==> config.mk <==
export PLATFORM = ihp-sg13g2
export DESIGN_NAME = lfsr_stream_decrypt
export DESIGN_NICKNAME = d
export VERILOG_FILES = /design/src/rtl/lfsr_stream_decrypt.sv
export SDC_FILE = /design/constraint.sdc
export NUM_CORES = 1
export LEC_CHECK = 0
export BUFFER_PORTS_ARGS = -buffer_cell sg13g2_buf_2
export CAP_MARGIN = 40
export CORE_ASPECT_RATIO = 0.6
export CORE_MARGIN = 20
export CORE_UTILIZATION = 57
export DETAILED_ROUTE_END_ITERATION = 16
export GPL_ROUTABILITY_DRIVEN = 0
export GPL_TIMING_DRIVEN = 0
export MAX_ROUTING_LAYER = Metal4
export PLACE_DENSITY = 0.9
export REMOVE_ABC_BUFFERS = 1
export SYNTH_ARGS = -nofsm -noshare
export SYNTH_HDL_FRONTEND = slang
export SYNTH_SLANG_ARGS = --single-unit
==> constraint.sdc <==
create_clock -name clk -period 1.7 [get_ports clk]
set_input_delay 0.17 -clock clk [delete_from_list [all_inputs] [get_ports clk]]
set_output_delay 0.17 -clock clk [all_outputs]
set_load 0.02 [all_outputs]
==> src/rtl/lfsr_stream_decrypt.sv <==
// Receive-side LFSR stream decrypter: XORs accepted ciphertext with an 8-bit keystream,
// re-keys every FRAME_LEN bytes and buffers plaintext in a small output FIFO.
module lfsr_stream_decrypt #(
    parameter logic [7:0]  SEED       = 8'h41,
    parameter int unsigned FRAME_LEN  = 16,
    parameter int unsigned FIFO_DEPTH = 2
) (
    input  logic       clk,
    input  logic       rst_n,
    input  logic       ena,
    input  logic       seed_load,
    input  logic [7:0] seed_value,
    input  logic [7:0] in_data,
    input  logic       in_valid,
    output logic       in_ready,
    output logic [7:0] out_data,
    output logic       out_valid,
    input  logic       out_ready,
    output logic       out_last,
    output logic       frame_done,
    output logic [7:0] byte_count
);

    localparam int unsigned PTR_W    = $clog2(FIFO_DEPTH);
    localparam int unsigned CNT_W    = PTR_W + 1;
    localparam logic [7:0]  LAST_IDX = 8'(FRAME_LEN - 1);

    typedef enum logic [1:0] {IDLE, RUN, REKEY} state_t;

    typedef struct packed {
        logic [7:0] data;
        logic       last;
    } entry_t;

    state_t           state_q;
    logic [7:0]       lfsr_q, lfsr_d;
    logic [7:0]       key_q, key_d;
    logic [7:0]       cnt_q, cnt_d;
    entry_t           mem_q [FIFO_DEPTH];
    entry_t           mem_d [FIFO_DEPTH];
    logic [PTR_W-1:0] rd_q, rd_d, wr_q, wr_d;
    logic [CNT_W-1:0] fill_q, fill_d;
    logic [7:0]       out_data_q, out_data_d;
    logic             out_last_q, out_last_d;
    logic             out_valid_q, out_valid_d;
    logic             frame_done_q;

    logic full, pop, load, accept, is_last, fb;

    assign full     = (fill_q == CNT_W'(FIFO_DEPTH));
    assign load     = ena & seed_load;
    assign pop      = ena & out_valid_q & out_ready;
    assign in_ready = (state_q == RUN) & ena & ~seed_load & (~full | out_ready);
    assign accept   = in_valid & in_ready;
    assign is_last  = (cnt_q == LAST_IDX);
    assign fb       = lfsr_q[0] ^ lfsr_q[5] ^ lfsr_q[6] ^ lfsr_q[7];

    // Next-state for keystream, frame counter and FIFO; the head register tracks the new FIFO head.
    always_comb begin
        lfsr_d = lfsr_q;
        key_d  = key_q;
        cnt_d  = cnt_q;
        mem_d  = mem_q;
        rd_d   = rd_q;
        wr_d   = wr_q;
        fill_d = fill_q;
        if (load) begin
            key_d  = seed_value;
            lfsr_d = seed_value;
            cnt_d  = '0;
            rd_d   = '0;
            wr_d   = '0;
            fill_d = '0;
        end else begin
            if (accept) begin
                mem_d[wr_q] = '{data: in_data ^ lfsr_q, last: is_last};
                wr_d        = wr_q + PTR_W'(1);
                lfsr_d      = is_last ? key_q : {lfsr_q[6:0], fb};
                cnt_d       = is_last ? 8'd0 : cnt_q + 8'd1;
            end
            if (pop) begin
                rd_d = rd_q + PTR_W'(1);
            end
            fill_d = fill_q + CNT_W'(accept) - CNT_W'(pop);
        end
        out_valid_d = (fill_d != '0);
        out_data_d  = out_valid_d ? mem_d[rd_d].data : out_data_q;
        out_last_d  = out_valid_d ? mem_d[rd_d].last : out_last_q;
    end

    always_ff @(posedge clk or negedge rst_n) begin
        if (!rst_n) begin
            state_q      <= IDLE;
            lfsr_q       <= SEED;
            key_q        <= SEED;
            cnt_q        <= '0;
            rd_q         <= '0;
            wr_q         <= '0;
            fill_q       <= '0;
            out_data_q   <= '0;
            out_last_q   <= 1'b0;
            out_valid_q  <= 1'b0;
            frame_done_q <= 1'b0;
            for (int i = 0; i < FIFO_DEPTH; i++) begin
                mem_q[i] <= '0;
            end
        end else begin
            if (ena) begin
                case (state_q)
                    IDLE:    state_q <= load ? REKEY : RUN;
                    RUN:     state_q <= load ? REKEY : RUN;
                    REKEY:   state_q <= load ? REKEY : RUN;
                    default: state_q <= IDLE;
                endcase
            end
            lfsr_q       <= lfsr_d;
            key_q        <= key_d;
            cnt_q        <= cnt_d;
            rd_q         <= rd_d;
            wr_q         <= wr_d;
            fill_q       <= fill_d;
            mem_q        <= mem_d;
            out_data_q   <= out_data_d;
            out_last_q   <= out_last_d;
            out_valid_q  <= out_valid_d;
            frame_done_q <= accept & is_last;
        end
    end

    assign out_data   = out_data_q;
    assign out_last   = out_last_q;
    assign out_valid  = out_valid_q;
    assign frame_done = frame_done_q;
    assign byte_count = cnt_q;

endmodule

## Word level (Yosys, flattened, before mapping)

Cells that the tools add are included.

- $add $sub $neg: 5
- Magnitude comparators: 3
- Equal/unequal tests: 4
- Mux-type cells: 21
- Bitwise operators: 17
- Reduce and logical (&&, ||, !) cells: 5

Operator list:

| kind | count |
|---|---|
| 8-bit 2-to-1 mux | 6 |
| 18-bit 2-to-1 mux | 2 |
| 9-bit 2-to-1 mux | 4 |
| 18-bit bitwise mux | 1 |
| 9-bit demux with 1-bit select | 1 |
| 8-bit by 1-bit adder with 8-bit output (second input constant) | 1 |
| 1-bit bitwise AND | 8 |
| 8-bit by 4-bit equality test with 1-bit output (second input constant) | 1 |
| 8-bit XOR | 1 |
| 2-bit 2-to-1 mux | 3 |
| 2-bit equality test (second input constant) | 2 |
| 2-bit greater-or-equal comparator (second input constant) | 2 |
| 1-bit 2-to-1 mux | 4 |
| 1-bit inverter with 2-bit output | 2 |
| 2-bit nonzero test | 2 |
| 3-bit OR reduction | 1 |
| 1-bit XOR | 3 |
| 1-bit adder (second input constant) | 2 |
| 2-bit by 1-bit adder with 2-bit output | 1 |
| 2-bit by 1-bit equality test with 1-bit output (second input constant) | 1 |
| 2-bit logical NOT | 1 |
| 2-bit by 1-bit < comparator with 1-bit output (second input constant) | 1 |
| 1-bit inverter | 2 |
| 2-bit by 1-bit subtractor with 2-bit output | 1 |
| other kinds (2) | 2 |

- Register bits: 59
- Bits of input ports: 22
- Output and inout port bits: 20
- Logic and storage cells: 70

## Logic depth before layout (Yosys ltp)

Gate-level depths: netlist (run 1).

- Depth in word-level cells: 11
- Mapped depth: 7

## Least setup slack after synthesis (run 1)

OpenSTA, ideal clock, no wires.

- Path type: flip-flop to flip-flop
- From: reg fill_q[1]
- To: reg out_data_q[0] (netlist: out_data[0])
- Setup time: 0.122 ns
- Arrival: 1.199 ns
- Setup slack: 0.379 ns
- Cell stages (with the launch flop): 8
- Buffers on the path: 1
- Clock period less this slack: 1.321 ns
- Cell sequence: dfrbpq_1 > inv_1 > nor3_2 > or3_2 > mux2_2 > a221oi_1 > buf_4 > mux2_1

RTL lines:

| item | line | RTL |
|---|---|---|
| start, declared | 42 | `logic [CNT_W-1:0] fill_q, fill_d;` |
| start signal, assigned | 121 | `fill_q <= fill_d;` |
| 2-bit equality test | 50 | `assign full = (fill_q == CNT_W'(FIFO_DEPTH));` |
| 1-bit inverter | 53 | `assign in_ready = (state_q == RUN) & ena & ~seed_load & (~full \| out_ready);` |
| 1-bit OR | 53 |  |
| 1-bit bitwise AND | 53 |  |
| 1-bit bitwise AND | 54 | `assign accept = in_valid & in_ready;` |
| 2-bit by 1-bit adder with 2-bit output * | 84 | `fill_d = fill_q + CNT_W'(accept) - CNT_W'(pop);` |
| 2-bit by 1-bit subtractor with 2-bit output * | 84 |  |
| 2-bit 2-to-1 mux * | 67 | `if (load) begin` |
| 2-bit nonzero test * | 86 | `out_valid_d = (fill_d != '0);` |
| named net out_valid_d | 45 | `logic out_valid_q, out_valid_d;` |
| end signal, assigned | 123 | `out_data_q <= out_data_d;` |
| end, declared | 43 | `logic [7:0] out_data_q, out_data_d;` |

The timed path passes the listed nets; every way through them passes the cells marked *. The select of a mux whose other input is x is not followed.
A chain may end at the register's enable or synchronous reset.

==> results of run 1 <==
## how the worst max path moves through the flow
stage	to	slack, ps	depth (start not counted)
floorplan	out_data[0]	40	6
global placement	out_last	-340	7
detailed placement	out_data[3]	-90	7
CTS	out_last	150	7
global route	out_data[6]	40	7
finish	out_last	160	7
## through the flow
stage,total power [W],utilization [%],setup WS [ps]
after floorplan,0.00298,-,41.7
after global placement,0.00319,65.0,-345
after detailed placement,0.00323,67.4,-89.0
after CTS,0.00437,73.0,154
after global routing,0.00452,73.0,36.7
final,0.00434,73.0,160
## cell usage in the layout, fill, tap and decap left out, types with 2 or more instances in the layout
cell           count
nand2_1           12
buf_2             41
mux2_2             3
dlygate4sd3_1      2
a21oi_1           14
nand4_1            4
buf_4              2
nor3_2             3
dfrbpq_1          59
mux2_1            47
o21ai_1           12
xnor2_1            7
nor2_1            20
nand3_1            3
inv_1             16
nand2b_1           2
and2_1             7
buf_1             27
a221oi_1           2
xor2_1            13
buf_8             16
nor2b_1            5
## routing by layer
metal	routed length, um	vias up
Metal5	0	-
Metal3	4170	18
Metal2	4590	882
Metal4	76	0
Metal1	-	1055
## worst register-to-register path, stage delays in order (launching register included)
cell and delay [ps]:
dfrbpq_1 230, inv_1 90, nor3_2 180, or4_1 200, buf_1 250, mux2_1 230, mux2_1 130, mux2_1 120
## power by group
group	switching, W	internal, W	total, W
combinational	0.000361	0.000453	0.000815
clock	0.000397	0.000716	0.00111
sequential	0.000114	0.00230	0.00242
total	0.000872	0.00347	0.00434
## timing repair
item                                    4_1_cts  5_1_grt
endpoints found under the setup margin        7        0
resized for setup                             2        0
hold buffers                                  2        0
setup buffers                                 1        0
endpoints found under the hold margin         3        0
## synthesized netlist by cell type, drive strengths merged
library cell / n / share of area, %
nand2: 13 / 1.9
xor2: 13 / 3.7
mux2: 50 / 18
or3: 2 / 0.53
nand4: 4 / 0.85
a221oi: 2 / 0.57
nor3: 4 / 1.1
and4: 1 / 0.28
xnor2: 7 / 2.0
a21o: 1 / 0.25
nor2: 21 / 3.0
and2: 7 / 1.2
o21ai: 12 / 2.1
nand2b: 2 / 0.35
dfrbpq: 59 / 56
or4: 1 / 0.28
nor2b: 5 / 0.88
and3: 1 / 0.25
inv: 11 / 1.2
buf: 12 / 2.2
nor4: 1 / 0.21
a21oi: 14 / 2.5
nand3: 3 / 0.53
## cell families (layout without fill, tap and decap cells)
logic type / Yosys count / count (layout)
compound gates: 29 / 29
xor+xnor: 20 / 20
buf+inv: 23 / 104
flops: 59 / 59
mux: 50 / 50
simple gates: 65 / 65
## area by class of cell
| class | instances | area [sq um] |
|---|---|---|
| Sequential cell | 59 | 2890 |
| Fill cell | 373 | 2240 |
| Multi-Input combinational cell | 164 | 2070 |
| Timing Repair Buffer | 71 | 615 |
| Clock buffer | 17 | 392 |
| Inverter | 11 | 59.9 |
| Clock inverter | 5 | 27.2 |
## registers in the layout, summed over array words and instances, names as in the netlist, 2 cells and up
signal,count
fill_q,2
byte_count,8
state_q,2
lfsr_q,8
out_data,8
mem_q,18
key_q,8
==> results.md, run 1 <==
- Endpoint kind of the worst setup timing path: flop
- Worst-case vdd ir drop: about 11 mV
- Most used cell, CP: mux2_1
- Final count of hold timing violations: 0
- Total iterations of the first detailed-routing run: 4
- Number of non-filler instances in the completed layout: 327
- Synthesized-area fraction occupied by ao, oa, aoi and oai cells: 5.41%
- Final Max Tran Viols: 0
- Critical path buffer and inverter count: 2
- Detail Placement HPWL: ~6600 um
- Max incr delay on CP: about 250 ps
- Top-level I/O count: 42
- Pin count of the biggest net entering global routing: 17
- Type of the tightest min-delay check: primary input to flop
- DRC: 0
- Number of antenna cells inserted: 0
- Final count of negative-setup-slack endpoints: 0
- CTS tree: built
- Final non-filler cell area: 6050 sq um
- Die Outline Area: approximately 18000 sq um
- Per-instance average area after synthesis: 20.9 sq um
- Longest Clk Path Bufs: 2
- Total congestion overflow: 0
- Launching point of the worst reg2reg path: fill_q[1]
- Pwr dens: 717 nW/um^2
- Worst setup path start: fill_q[1]
- Gr busiest metal: Metal2
- Count of yosys warnings during synthesis: 1
- Area added between synthesis and finish: 17.9%
- Register clock-pin slew on the reported worst setup and hold paths: 30 ps
- Max_cap viols: 0
- Mapped Cells: 246
- Antenna Nets Post-Route: 0
- Setup repair after global routing missed its margin: no
- Vias post-DR: 1955
- Slew at the pin closest to its max-slew limit: between 200 and 300 ps
- Outcome: finished, violations left
- Clock latency of the later-clocked register in the worst-skew pair: ~330 ps
- Detailed router's first-iteration violation count: 110
- Post-synthesis cell type count: 31
- Startpoint types: flop
- Crit path DAT: 1750 ps
- Critical path data required time: around 1900 ps
- Synthesized flop and latch total: 59
- Portion of the clock cycle consumed by the worst path in the final layout: 90.6%
- Largest family of logic cells by synthesized area: multiplexers
- Critical path fanouts, max: 8
- Slew headroom: between 80% and 90%
- Tap cells: 0
- Area of placed instances: 5590 sq um
- CP delay by family, top: multiplexers
- Post-Route WL: roughly 8800 um
- Violations in the final reports: fanout limit
- Initial antenna violation count: 0
- Std cell rows: 18
- Clock period minus worst slack: between 1500 and 2000 ps
- Total leakage power: 181 nW
- Global routing usage on Metal2: 16.7%
- Basic-gate share of the synthesized area counting and, or, nand and nor cells: 11.5%
- Average wire per cell in the routed design: 27.0 um
- Post-synthesis mux area share: 17.8%
- CP Class: flop to flop
- Chip Height: 114 um
- Worst hold margin: 26.7 ps
- Logic depth of the worst register-to-register path: 7
- Cell area after synthesis: 5130 sq um
- Global-route wire length before repair: 14100 um
- Depth of the CTS H-tree: 4
- Fraction of layout instances using a drive strength above 1: between 20% and 30%
- Clock buffer count from CTS: 17
- Metal4 track demand over resource in global routing: 0%
- Library cell used as clock root buffer: buf_4
- Crit-path cells: inv_1, nor3_2, or4_1, buf_1, mux2_1, mux2_1, mux2_1
- Clock sink count: 59
- Reg2reg setup slack: 160 ps
- Cell total after placement: 302
- Critical-path top delay cell: buf_1
- Setup TNS: 0 ps
- Number of max-fanout violations in the final report: 1
- Horiz. Die Dim: 163 um
- Buffers on Ports: 41
- Global-route total usage across every layer: approximately 9.8%
- Capturing point of the worst reg2reg path: out_last
- Register area share after synthesis: 56.3%
- Global routing usage on Metal3: about an eighth
- Worst Hold Depth: 3
- Clock tree skew after final layout: 4.23 ps
- FMAX: 649 MHz
- Total number of nets in the final design: 346
- Startpoint of the worst hold path: seed_value[5]
- Via count of the first global-routing pass: 2182
- Endpoint with the worst hold slack: lfsr_q[5]
- Via count normalized by instance count: 5.98
- Effective utilization at floorplan: 61.9%
- Core Box Area: 8300 sq um
- Post-synthesis xor/xnor area fraction: 5.65%
(Power assumes the default switching activity.)
==> run 2, diff against run 1 <==
- CORE_MARGIN: 20 -> 25
==> run 2 against run 1 <==
The run still ends with fanout limit unresolved. Highest routed layer unchanged. Sequential share of layout area rose by 0.10 points. Flip-flop and latch count is the same. Clock power hardly changed. Global-route usage fell by 1.2 points. Critical path type unchanged. Die area increased by 16%. Critical path depth is the same. Sequential power is essentially flat. Clock skew is 1.8 ps lower. Via count is 3.7% higher. Design area is 0.21% lower. Final cell count unchanged. Largest power group unchanged.
==> results.md, run 2 (same netlist as run 1, synthesis figures left out) <==
- Tap cells: 0
- Endpoint kind of the worst setup timing path: flop
- Length of routed wiring on Metal2: 4840 um
- Worst Hold Depth: 3
- Routed wl Metal3: 4370 um
- Post-Route WL: 9380 um
- Critical path data required time: 1910 ps
- Final count of negative-setup-slack endpoints: 0
- Total number of nets in the final design: about 350
- Total power: 0.00435 W
- Total congestion overflow: 0
- Final non-filler cell area: 6040 sq um
- Max_cap viols: 0
- Outcome: finished, violations left
- Area added between synthesis and finish: 17.7%
- Detail Placement HPWL: 7100 um
- Total iterations of the first detailed-routing run: 6
- Library cell used as clock root buffer: buf_4
- Fill cell count: 392
- Number of max-fanout violations in the final report: 1
- Global-route total usage across every layer: 8.64%
- DRC: 0
- Initial antenna violation count: 0
- Critical path fanouts, max: 8
- Die Outline Area: 21300 sq um
- Worst-case vdd ir drop: 4.80 mV
- Slew at the pin closest to its max-slew limit: 271 ps
- Pwr dens: 720 nW/um^2
- Setup repair after global routing missed its margin: no
- Global-route wire length before repair: 14700 um
- Depth of the CTS H-tree: 4
- Average wire per cell in the routed design: 28.7 um
- Detailed-routed wire length on Metal4: 168 um
- Violations in the final reports: fanout limit
- Chip Height: 124 um
- Buffers on Ports: 41
- Total leakage power: around 210 nW
- Horiz. Die Dim: 173 um
- Area used by multi-input combinational logic: 2070 sq um
- Vias post-DR: 2028
- Clock latency of the later-clocked register in the worst-skew pair: 330 ps
- Fraction of layout instances using a drive strength above 1: between 20% and 30%
- Pin count of the biggest net entering global routing: 17
- Slack of the critical path: 149 ps
- Number of flip-flops in the largest register: 18
- Detailed router's first-iteration violation count: 104
- Number of antenna cells inserted: 0
- Register clock-pin slew on the reported worst setup and hold paths: around 30 ps
- Top-level I/O count: 42
- Most frequent cells in the layout: dfrbpq_1 (59), mux2_1 (47), buf_2 (43), buf_1 (27), nor2_1 (20)
- Worst hold margin: 20.6 ps
- Leading cell type in the layout, fill and taps excluded: dfrbpq_1
- Std cell rows: 19
- Via count of the first global-routing pass: 2171
- Final Max Tran Viols: 0
- Footprint of the flip-flops and latches: roughly 2900 sq um
- Final count of hold timing violations: 0
- Dpl ws: -97.8 ps
- Portion of the clock cycle consumed by the worst path in the final layout: 91.2%
- Type of the tightest min-delay check: primary input to flop
- Clock sink count: between 50 and 60
- Longest Clk Path Bufs: 2
- CP Class: flop to flop
- FMAX: 645 MHz
- CTS tree: built
- Startpoint types: flop
- Clock period minus worst slack: 1550 ps
- Crit path DAT: 1760 ps
- Via count normalized by instance count: 6.20
- Core Box Area: 8760 sq um
- Effective utilization at floorplan: 58.6%
- Setup TNS: 0 ps
- Area of placed instances: between 5000 and 6000 sq um
- Largest Register: mem_q
- Clock tree skew after final layout: between 2 and 2.5 ps
- Antenna Nets Post-Route: 0
- Logic depth of the worst register-to-register path: 7
- Slew headroom: between 80% and 90%
- Clock buffer count from CTS: 17
-- run 2: cell types whose count changed in the layout (fill, tap and decap cells not counted), sizes merged --
cell / previous run / this run
buf: 86 / 87
dlygate4sd3: 2 / 1
-- run 2: path summary, 6_finish.rpt --
path	from	to	slack [ps]
max	fill_q[1]	out_last	150
max in group asynchronous	rst_n	out_data[0]	780
min	seed_value[3]	lfsr_q[3]	20
min reg2reg	key_q[3]	key_q[3]	310
max reg2reg	fill_q[1]	out_last	150
min in group asynchronous	rst_n	out_last	310
-- run 2: timing repair --
| item | in CTS | in global routing |
|---|---|---|
| hold buffers | 1 | 0 |
| hold endpoints to repair | 2 | 0 |
| setup buffers | 1 | 0 |
| gates resized for setup | 1 | 1 |
| pin swaps | 1 | 0 |
| setup endpoints to repair | 7 | 1 |
-- run 2: area by class of cell --
cell class	instances	area share [%]
clock inverter	5	0.450
inverter	11	0.991
multi-input combinational	164	34.3
sequential	59	47.8
timing repair buffer	71	9.97
clock buffer	17	6.49
-- run 2: through the flow --
step                instances  util (%)
floorplan                 234         -
global placement          275      61.6
detailed placement        303      63.9
CTS                       327      69.0
global route              327      69.0
finish                    327      69.0
-- run 2: report_power, final --
part / switching, W / internal [W]
clock: 0.000394 / 0.000716
sequential: 0.000118 / 0.00230
combinational: 0.000372 / 0.000446
total: 0.000884 / 0.00346
-- run 2: critical path, stage by stage, from the launching register on --
cell and delay, ps:
dfrbpq_1 230, inv_1 90, nor3_2 190, or3_2 180
mux2_2 180, a221oi_1 180, buf_2 200, mux2_1 190
-- run 2: layer usage --
metal,share of wire (%),GRT usage [%],vias up
Metal3,47,10.6,36
Metal1,-,-,1047
Metal5,0,-,-
Metal2,52,14.9,945
Metal4,1.8,0,0
